File: config.mk
export PLATFORM = asap7
export DESIGN_NAME = mask_randomness_source_flat
export DESIGN_NICKNAME = d
export VERILOG_FILES = /design/src/rtl/mask_randomness_source.sv /design/src/rtl/mask_randomness_source_if.sv /design/src/flat_wrapper.sv
export SDC_FILE = /design/constraint.sdc
export NUM_CORES = 1
export LEC_CHECK = 0
export BUFFER_PORTS_ARGS = -buffer_cell BUFx2_ASAP7_75t_R
export CAP_MARGIN = 20
export CORE_UTILIZATION = 55
export CORNER = TC
export CTS_BUF_LIST = BUFx16f_ASAP7_75t_R
export DETAILED_ROUTE_END_ITERATION = 16
export PLACE_DENSITY = 0.9
export SYNTH_ARGS = -nofsm -noshare
export SYNTH_HDL_FRONTEND = slang
export SYNTH_SLANG_ARGS = --single-unit
File: constraint.sdc
# times in ps, capacitances in fF
create_clock -name in_clock -period 530 [get_ports in_clock]
set_input_delay 106 -clock in_clock [delete_from_list [all_inputs] [get_ports in_clock]]
set_output_delay 106 -clock in_clock [all_outputs]
set_load 1 [all_outputs]
File: src/rtl/mask_randomness_source.sv
// Seeded bank of 32-bit Galois LFSR lanes supplying r/p masks to parallel masked multipliers.
// Each advance jumps every lane 32 steps so each output bit is fresh per cycle.
package mask_randomness_source_pkg;
  function automatic int num_quad(input int n);
    return n * (n - 1) / 2;
  endfunction
endpackage

module mask_randomness_source
  import mask_randomness_source_pkg::*;
#(
  parameter int NUM_SHARES    = 2,
  parameter int BIT_WIDTH     = 4,
  parameter int NUM_MULS      = 4,
  parameter int RESEED_PERIOD = 1024
) (
  input logic                    in_clock,
  input logic                    in_reset,
  mask_randomness_source_if.slave bus
);
  localparam int NUM_QUAD = num_quad(NUM_SHARES);
  localparam int HALF     = NUM_MULS * NUM_QUAD * BIT_WIDTH;
  localparam int OUT_BITS = 2 * HALF;
  localparam int K        = (OUT_BITS + 31) / 32;
  localparam int IDX_W    = (K > 1) ? $clog2(K) : 1;
  localparam int CNT_W    = $clog2(RESEED_PERIOD + 1);

  localparam logic [1:0] ST_UNSEEDED = 2'd0;
  localparam logic [1:0] ST_SEEDING  = 2'd1;
  localparam logic [1:0] ST_RUN      = 2'd2;

  localparam logic [31:0] GOLDEN = 32'h9E3779B9;
  localparam logic [31:0] TAPS   = 32'h80200003;

  logic [1:0]       r_state;
  logic [31:0]      r_lane [K];
  logic [IDX_W-1:0] r_seed_idx;
  logic [CNT_W-1:0] r_adv_cnt;

  logic             w_beat;
  logic             w_last;
  logic [IDX_W-1:0] w_load_idx;
  logic [31:0]      w_mix;
  logic [31:0]      w_seed_val;
  logic [K*32-1:0]  w_cat;

  function automatic logic [31:0] lane_adv(input logic [31:0] s);
    logic [31:0] t;
    t = s;
    for (int i = 0; i < 32; i++) begin
      t = t[0] ? ((t >> 1) ^ TAPS) : (t >> 1);
    end
    return t;
  endfunction

  assign w_beat     = bus.in_seed_valid && bus.out_seed_ready;
  // UNSEEDED and RUN both (re)start at lane 0; only SEEDING continues from seed_idx.
  assign w_load_idx = (r_state == ST_SEEDING) ? r_seed_idx : '0;
  assign w_last     = (K == 1) || ((r_state == ST_SEEDING) && (r_seed_idx == IDX_W'(K - 1)));
  assign w_mix      = bus.in_seed ^ (32'(w_load_idx) * GOLDEN);
  assign w_seed_val = (w_mix == 32'd0) ? 32'd1 : w_mix;

  always_comb begin
    w_cat = '0;
    for (int k = 0; k < K; k++) begin
      w_cat[k*32 +: 32] = r_lane[k];
    end
  end

  always_ff @(posedge in_clock or posedge in_reset) begin
    if (in_reset) begin
      r_state    <= ST_UNSEEDED;
      r_seed_idx <= '0;
      r_adv_cnt  <= '0;
      for (int k = 0; k < K; k++) begin
        r_lane[k] <= 32'd0;
      end
    end else if (w_beat) begin
      for (int k = 0; k < K; k++) begin
        if (k == int'(w_load_idx)) begin
          r_lane[k] <= w_seed_val;
        end
      end
      if (w_last) begin
        r_state    <= ST_RUN;
        r_seed_idx <= '0;
        r_adv_cnt  <= '0;
      end else begin
        r_state    <= ST_SEEDING;
        r_seed_idx <= w_load_idx + IDX_W'(1);
      end
    end else if ((r_state == ST_RUN) && bus.in_enable) begin
      for (int k = 0; k < K; k++) begin
        r_lane[k] <= lane_adv(r_lane[k]);
      end
      if (r_adv_cnt != CNT_W'(RESEED_PERIOD)) begin
        r_adv_cnt <= r_adv_cnt + CNT_W'(1);
      end
    end
  end

  assign bus.out_seed_ready = !in_reset;
  assign bus.out_r          = w_cat[HALF-1:0];
  assign bus.out_p          = w_cat[OUT_BITS-1:HALF];
  assign bus.out_valid      = (r_state == ST_RUN);
  assign bus.out_reseed_req = (r_adv_cnt == CNT_W'(RESEED_PERIOD));
  assign bus.out_state      = r_state;
endmodule

File: src/rtl/mask_randomness_source_if.sv
// Seed/enable/mask bundle between a randomness source and its masked-multiplier consumers.
// Handshake: a seed beat transfers on a rising edge where in_seed_valid && out_seed_ready; in_seed is held stable while valid is high, and out_valid marks out_r/out_p as fresh.
interface mask_randomness_source_if #(
  parameter int NUM_SHARES = 2,
  parameter int BIT_WIDTH  = 4,
  parameter int NUM_MULS   = 4
);
  localparam int HALF_W = NUM_MULS * (NUM_SHARES * (NUM_SHARES - 1) / 2) * BIT_WIDTH;

  logic [31:0]       in_seed;
  logic              in_seed_valid;
  logic              out_seed_ready;
  logic              in_enable;
  logic [HALF_W-1:0] out_r;
  logic [HALF_W-1:0] out_p;
  logic              out_valid;
  logic              out_reseed_req;
  logic [1:0]        out_state;

  modport master (
    output in_seed, in_seed_valid, in_enable,
    input  out_seed_ready, out_r, out_p, out_valid, out_reseed_req, out_state
  );

  modport slave (
    input  in_seed, in_seed_valid, in_enable,
    output out_seed_ready, out_r, out_p, out_valid, out_reseed_req, out_state
  );
endinterface

File: src/flat_wrapper.sv
// flat-port wrapper written by rule: the top's interface ports become plain ports
module mask_randomness_source_flat import mask_randomness_source_pkg::*;
#(
  parameter int NUM_SHARES    = 2,
  parameter int BIT_WIDTH     = 4,
  parameter int NUM_MULS      = 4,
  parameter int RESEED_PERIOD = 1024
)
  (in_clock, in_reset, bus_in_seed, bus_in_seed_valid, bus_in_enable, bus_out_seed_ready, bus_out_r, bus_out_p, bus_out_valid, bus_out_reseed_req, bus_out_state);
  mask_randomness_source_if #(.NUM_SHARES(NUM_SHARES), .BIT_WIDTH(BIT_WIDTH), .NUM_MULS(NUM_MULS)) bus_i ();
  input logic in_clock;
  input logic in_reset;
  input wire logic [$bits(bus_i.in_seed)-1:0] bus_in_seed;
  input wire logic [$bits(bus_i.in_seed_valid)-1:0] bus_in_seed_valid;
  input wire logic [$bits(bus_i.in_enable)-1:0] bus_in_enable;
  output wire logic [$bits(bus_i.out_seed_ready)-1:0] bus_out_seed_ready;
  output wire logic [$bits(bus_i.out_r)-1:0] bus_out_r;
  output wire logic [$bits(bus_i.out_p)-1:0] bus_out_p;
  output wire logic [$bits(bus_i.out_valid)-1:0] bus_out_valid;
  output wire logic [$bits(bus_i.out_reseed_req)-1:0] bus_out_reseed_req;
  output wire logic [$bits(bus_i.out_state)-1:0] bus_out_state;
  assign bus_i.in_seed = bus_in_seed;
  assign bus_i.in_seed_valid = bus_in_seed_valid;
  assign bus_i.in_enable = bus_in_enable;
  assign bus_out_seed_ready = bus_i.out_seed_ready;
  assign bus_out_r = bus_i.out_r;
  assign bus_out_p = bus_i.out_p;
  assign bus_out_valid = bus_i.out_valid;
  assign bus_out_reseed_req = bus_i.out_reseed_req;
  assign bus_out_state = bus_i.out_state;
  mask_randomness_source #(.NUM_SHARES(NUM_SHARES), .BIT_WIDTH(BIT_WIDTH), .NUM_MULS(NUM_MULS), .RESEED_PERIOD(RESEED_PERIOD)) u_core (.in_clock(in_clock), .in_reset(in_reset), .bus(bus_i));
endmodule
==> results of run 1 <==
[per-stage QoR]
step,utilization [%],worst slack (ps),hold slack [ps],instances
2_1_floorplan,-,21.0,70.7,437
3_3_place_gp,65.3,58.6,73.3,564
3_5_place_dp,65.3,47.8,75.2,564
4_1_cts,67.1,47.5,75.3,572
5_1_grt,67.1,32.7,78.0,572
6_report,67.1,44.0,76.1,572
[worst register-to-register path, delay by kind of cell, from the launching register on]
family / cells / stage delay [ps]
XOR/XNOR: 7 / 323
AND/OR/NAND/NOR: 2 / 59
flip-flops: 1 / 87
[cell type report]
cell class | count | area, um^2 | area share [%]
clock inverters | 3 | 0.190 | 0.291
multi-input cells | 286 | 35.3 | 54.1
clock buffers | 5 | 1.60 | 2.46
repair buffers | 75 | 5.53 | 8.47
inverters | 42 | 1.85 | 2.84
tie cells | 45 | 1.97 | 3.02
flip-flops and latches | 44 | 16.7 | 25.6
well taps | 72 | 2.10 | 3.22
[how the worst max path moves through the flow]
stage | to | depth (start not counted) | slack, ps | startpoint
2_1_floorplan | u_core.r_adv_cnt[8] | 7 | 21 | in_reset
3_3_place_gp | u_core.r_lane[0] | 9 | 59 | u_core.r_lane[2]
3_5_place_dp | u_core.r_lane[0] | 9 | 48 | u_core.r_lane[2]
4_1_cts | u_core.r_lane[0] | 9 | 47 | u_core.r_lane[2]
5_1_grt | u_core.r_lane[0] | 9 | 33 | u_core.r_lane[2]
6_report | u_core.r_lane[0] | 9 | 44 | u_core.r_lane[2]
[registers in the layout (all words and copies together) (netlist names)]
name                  cells
u_core.r_lane            32
u_core.r_adv_cnt         11
u_core.bus.out_state      1
[kinds of logic (layout without fill, tap and decap cells)]
family	after synthesis	count (layout)
AOI/OAI and AO/OA	85	85
xor gates and xnor gates	113	113
buffers and inverters	62	125
and+or+nand+nor	88	88
other	2	45
DFF	44	44
[routing by layer]
layer  GRT usage [%]  up-vias  share of wire (%)  wire, um
M7                 0        -                  0         0
M6                 0        0                  0         0
M5              2.47        0                2.6        34
M4              2.58       44                 13       171
M3              23.5      364                 52       678
M2              24.7     2265                 33       431
M1                 -     1456                  -         -
[cells in the final DEF, fill, tap and decap left out, types with 3 or more instances in the layout]
cell,instances
AND2x2,9
AND3x1,14
AND4x1,5
AO21x1,40
BUFx16f,5
BUFx2,71
BUFx3,4
DFFASRHQNx1,44
INVx1,42
NAND2x1,18
OA211x2,15
OA21x2,20
OA22x2,3
OAI21x1,3
OR2x2,4
OR3x1,11
OR4x1,16
OR5x1,4
TIEHIx1,44
XNOR2x1,15
XNOR2x2,68
XOR2x2,28
==> reports/qor.yml, run 1 <==
rsz0062_at_grt: "no"
cts_buffers: 5
worst_slew_margin_rel_pct: 51.8
period_share_pct: 91.7
cts_tree: "built"
die_h_um: 12.1
min_to: "u_core.r_adv_cnt[9]"
layout-drive-gt1-share_pct: 46.8
vias: 4129
path_delay_family: "XOR/XNOR gates"
yosysSeqAreaShare_pct: 30.0
n_fill_cell: 448
r2r_setup_slack_ps: 44
initial_core_util_pct: 57.2
worstPathArrival_ps: 510
ctsResizeCount: 0
synth.top_cells.by_area: "DFFASRHQNx1 30%, XNOR2x2 20%, XOR2x2 8.1%"
synth_compound_area_share_pct: 15.4
post-cts-setup-buffer-count: 0
clockBufferDepth: 2
cts_hold_buf: 0
synth_largest_area_cell: "DFFASRHQNx1"
dr.pass1.iters: 3
viasPerCell: 7.22
synth_cell_types: 32
overflow: 0
yosysMostFrequentCell: "XNOR2x2"
clock_latency_ps: 42
grt_pass1_vias: 3876
core_um2: 97.1
num_rows: 36
reg2reg_depth: 9
final_nets: 535
worst_ep_required_time_ps: 554
ioPinCount: 73
ys.warnings.count: 1
final_cell_area_um2: 65.2
min_from: "u_core.r_adv_cnt[9]"
path_cells: "XNOR2x1 > XOR2x2 > XNOR2x1 > XNOR2x2 > XNOR2x1 > XNOR2x1 > XOR2x1 > OR3x1 > AND4x2"
drt-initial-drc-count: 160
async_flop_share_pct: 100
grt_pass1_wl_um: 2040
final_hold_viol_count: 0
slowest_stage: "DFFASRHQNx1"
cap_violations: 0
max_freq_ghz: 2.06
route.detailed.wl_per_inst_um: 2.30
dp_hpwl_um: 990
post-route-min-period_ps: 486
dieArea_um2: 145
synth_top_area_share_pct: 30.0
setup_tns_ps: 0
drt-total-wl_um: 1320
die_x_um: 12.1
clkSinkCount: 44
crit_path_start_kind: "flip-flop"
crit_top_cell: "XNOR2x1"
tightest_slew_ps: 154
drc: 0
htreeDepth: 2
globalplace.congestion: 0.590
crit_path_max_incr_delay_ps: 87
syn_avg_cell_area_um2: 0.141
root_buffer: "BUFx16f"
synth_simple_gate_area_share_pct: 15.0
setup_viol: 0
netlist_area_um2: 55.6
grt_usage_pct: 11.0
area_growth_syn_to_layout_pct: 17.3
synth_seq_cells: 44
end_kind: "flip-flop"
drv_slew: 0
synthCells: 394
yosys_most_used_dff: "DFFASRHQNx1"
synthXorXnorAreaFrac_pct: 33.1
grt_max_degree: 52
diodes: 0
reg2reg_to: "u_core.r_lane[0]"
place_area_um2: 63.4
ant_nets: 0
synth_comb_area_leader: "XOR/XNOR gates"
worst_hold_path_type: "flip-flop to flip-flop"
status: "complete, no violations"
port_buffers: 71
whs_path_depth: 2
r2r_start: "u_core.r_lane[2]"
yosys-top-cells-count: "68 x XNOR2x2, 44 x DFFASRHQNx1, 42 x INVx1"
cp_max_fo: 12
cts.clk_slew.worst_paths_ps: 12
worstSetupPathType: "flip-flop to flip-flop"
worst-path-buf-inv: 0
synth_fa_ha_area_share_pct: 0
final.setup_skew_ps: 3.29
Power of run 1 is not shown: default switching activity piles up to over one toggle a cycle in this logic, so the estimate is an artifact.
==> run 2: changes to the inputs <==
CORE_UTILIZATION = 50   (was 55)
GPL_ROUTABILITY_DRIVEN = 1   (was not set)
PLACE_DENSITY = 0.84   (was 0.9)
==> run 2 against run 1 <==
Effect of this change: clock skew is 0.15 ps higher; critical path depth stayed put; highest routed layer unchanged; register-to-register slack hardly changed; worst hold slack got worse by 2.0 ps; count of clock-buffer cells in the layout unchanged; first-iteration DRC count down 56%; via count shrank 2.2%; non-clock buffer count up 1; fmax decreased by 0.25%; routed wire length is 2.7% lower; core utilization decreased by 6.2 points; sequential cell count stayed put.
==> reports/qor.yml, run 2 (synthesis gave the netlist of run 1 again) <==
ant_nets: 0  # unchanged
worst_hold_path_type: "flip-flop to flip-flop"  # unchanged
tightest_slew_ps: 156  # was 154 ps
worstSetupPathType: "flip-flop to flip-flop"  # unchanged
overflow: 0  # unchanged
port_buffers: 71  # unchanged
ioPinCount: 73  # unchanged
max_freq_ghz: 2.05  # was 2.06 GHz
globalplace.congestion: 0.571  # was 0.590
dieArea_um2: 157  # was 145 um^2
status: "complete, no violations"  # unchanged
grt_usage_pct: 9.80  # was 11.0%
htreeDepth: 2  # unchanged
top_register: "u_core.r_lane"  # unchanged
layout.area.seq_um2: 16.7  # unchanged
num_rows: 38  # was 36
cts_hold_buf: 0  # unchanged
largest_register_ffs: 32  # unchanged
root_buffer: "BUFx16f"  # unchanged
period_share_pct: 91.9  # was 91.7%
post-route-min-period_ps: 487  # was 486 ps
grt_pass1_wl_um: 1980  # was 2040 um
layout-drive-gt1-share_pct: 47.1  # was 46.8%
die_h_um: 12.5  # was 12.1 um
setup_tns_ps: 0  # unchanged
cap_violations: 0  # unchanged
area_growth_syn_to_layout_pct: 17.9  # was 17.3%
clockBufferDepth: 2  # unchanged
diodes: 0  # unchanged
cts.clk_slew.worst_paths_ps: 14  # was 12 ps
m4_length_um: 178  # was 171 um
worst_ep_required_time_ps: 554  # about the same
worstPathArrival_ps: 511  # was 510 ps
cp_max_fo: 12  # unchanged
worst_slew_margin_rel_pct: 51.3  # was 51.8%
crit_path_start_kind: "flip-flop"  # unchanged
multi_input_area_um2: 35.3  # unchanged
rsz0062_at_grt: "no"  # unchanged
clkSinkCount: 44  # unchanged
end_kind: "flip-flop"  # unchanged
dr.pass1.iters: 3  # unchanged
cp-startpoint: "u_core.r_lane[2]"  # unchanged
drc: 0  # unchanged
viasPerCell: 7.00  # was 7.22
grt_pass1_vias: 3759  # was 3876
final_cell_mix: "71 x BUFx2, 68 x XNOR2x2, 44 x DFFASRHQNx1, 44 x TIEHIx1, 41 x INVx1"  # was 71 x BUFx2, 68 x XNOR2x2, 44 x DFFASRHQNx1, 44 x TIEHIx1, 42 x INVx1
drt-total-wl_um: 1280  # was 1320 um
final_common_cell: "BUFx2"  # unchanged
initial_core_util_pct: 51.7  # was 57.2%
core_um2: 107  # was 97.1 um^2
setup_viol: 0  # unchanged
drv_slew: 0  # unchanged
final.setup_skew_ps: 3.45  # was 3.29 ps
routedLengthm2_um: 437  # was 431 um
route.detailed.wl_per_inst_um: 2.22  # was 2.30 um
die_x_um: 12.5  # was 12.1 um
cts_tree: "built"  # unchanged
r2r_setup_slack_ps: 43  # was 44 ps
final_hold_viol_count: 0  # unchanged
cts_buffers: 5  # unchanged
final_nets: 536  # was 535
vias: 4039  # was 4129
grt_max_degree: 53  # was 52
min_from: "u_core.r_adv_cnt[9]"  # unchanged
clock_latency_ps: 42  # about the same
post-cts-setup-buffer-count: 0  # unchanged
dp_hpwl_um: 982  # was 990 um
r2r_start: "u_core.r_lane[2]"  # unchanged
n_fill_cell: 537  # was 448
m3_length_um: 635  # was 678 um
drt-initial-drc-count: 71  # was 160
ctsResizeCount: 0  # unchanged
[run 2: path summary, 6_finish.rpt]
kind                                        to  cells after the start
setup / recovery              u_core.r_lane[0]                      9
hold / removal             u_core.r_adv_cnt[9]                      2
setup reg to reg              u_core.r_lane[0]                      9
hold reg to reg            u_core.r_adv_cnt[9]                      2
max in group asynchronous    u_core.r_lane[29]                      3
min in group asynchronous  u_core.r_adv_cnt[6]                      3
[run 2: per-layer routing]
metal | part of all wire, % | up-vias | global-route usage, %
M1 | - | 1457 | -
M2 | 34 | 2192 | 22.3
M3 | 50 | 356 | 20.2
M4 | 14 | 34 | 3.07
M5 | 2.3 | 0 | 2.15
M6 | 0 | 0 | 0
M7 | 0 | - | 0
[run 2: critical path, cell delays in order (launching register included)]
cell and delay [ps]:
DFFASRHQNx1 88, XNOR2x1 39, XOR2x2 46, XNOR2x1 37
XNOR2x2 55, XNOR2x1 29, XNOR2x1 61, XOR2x1 52
OR3x1 23, AND4x2 34
[run 2: final cells by class]
class                      count  share of cell area, %
multi-input combinational    286                   53.9
sequential                    44                   25.5
tie                           45                   3.01
clock inverter                 3                  0.423
clock buffer                   5                   2.45
timing repair buffer          76                   8.57
inverter                      42                   2.83
tap                           76                   3.38
[run 2: through the flow]
stage	hold WS (ps)	util (%)	cells	setup slack [ps]	area (um^2)
after floorplan	70.7	-	437	21.0	57.4
after global placement	72.9	59.2	569	59.5	63.6
after detailed placement	75.0	59.2	569	44.1	63.6
after CTS	75.0	60.9	577	45.6	65.5
after global routing	77.7	60.9	577	30.2	65.5
final	74.0	60.9	577	42.7	65.5
Power of run 2 is left out for the same reason.
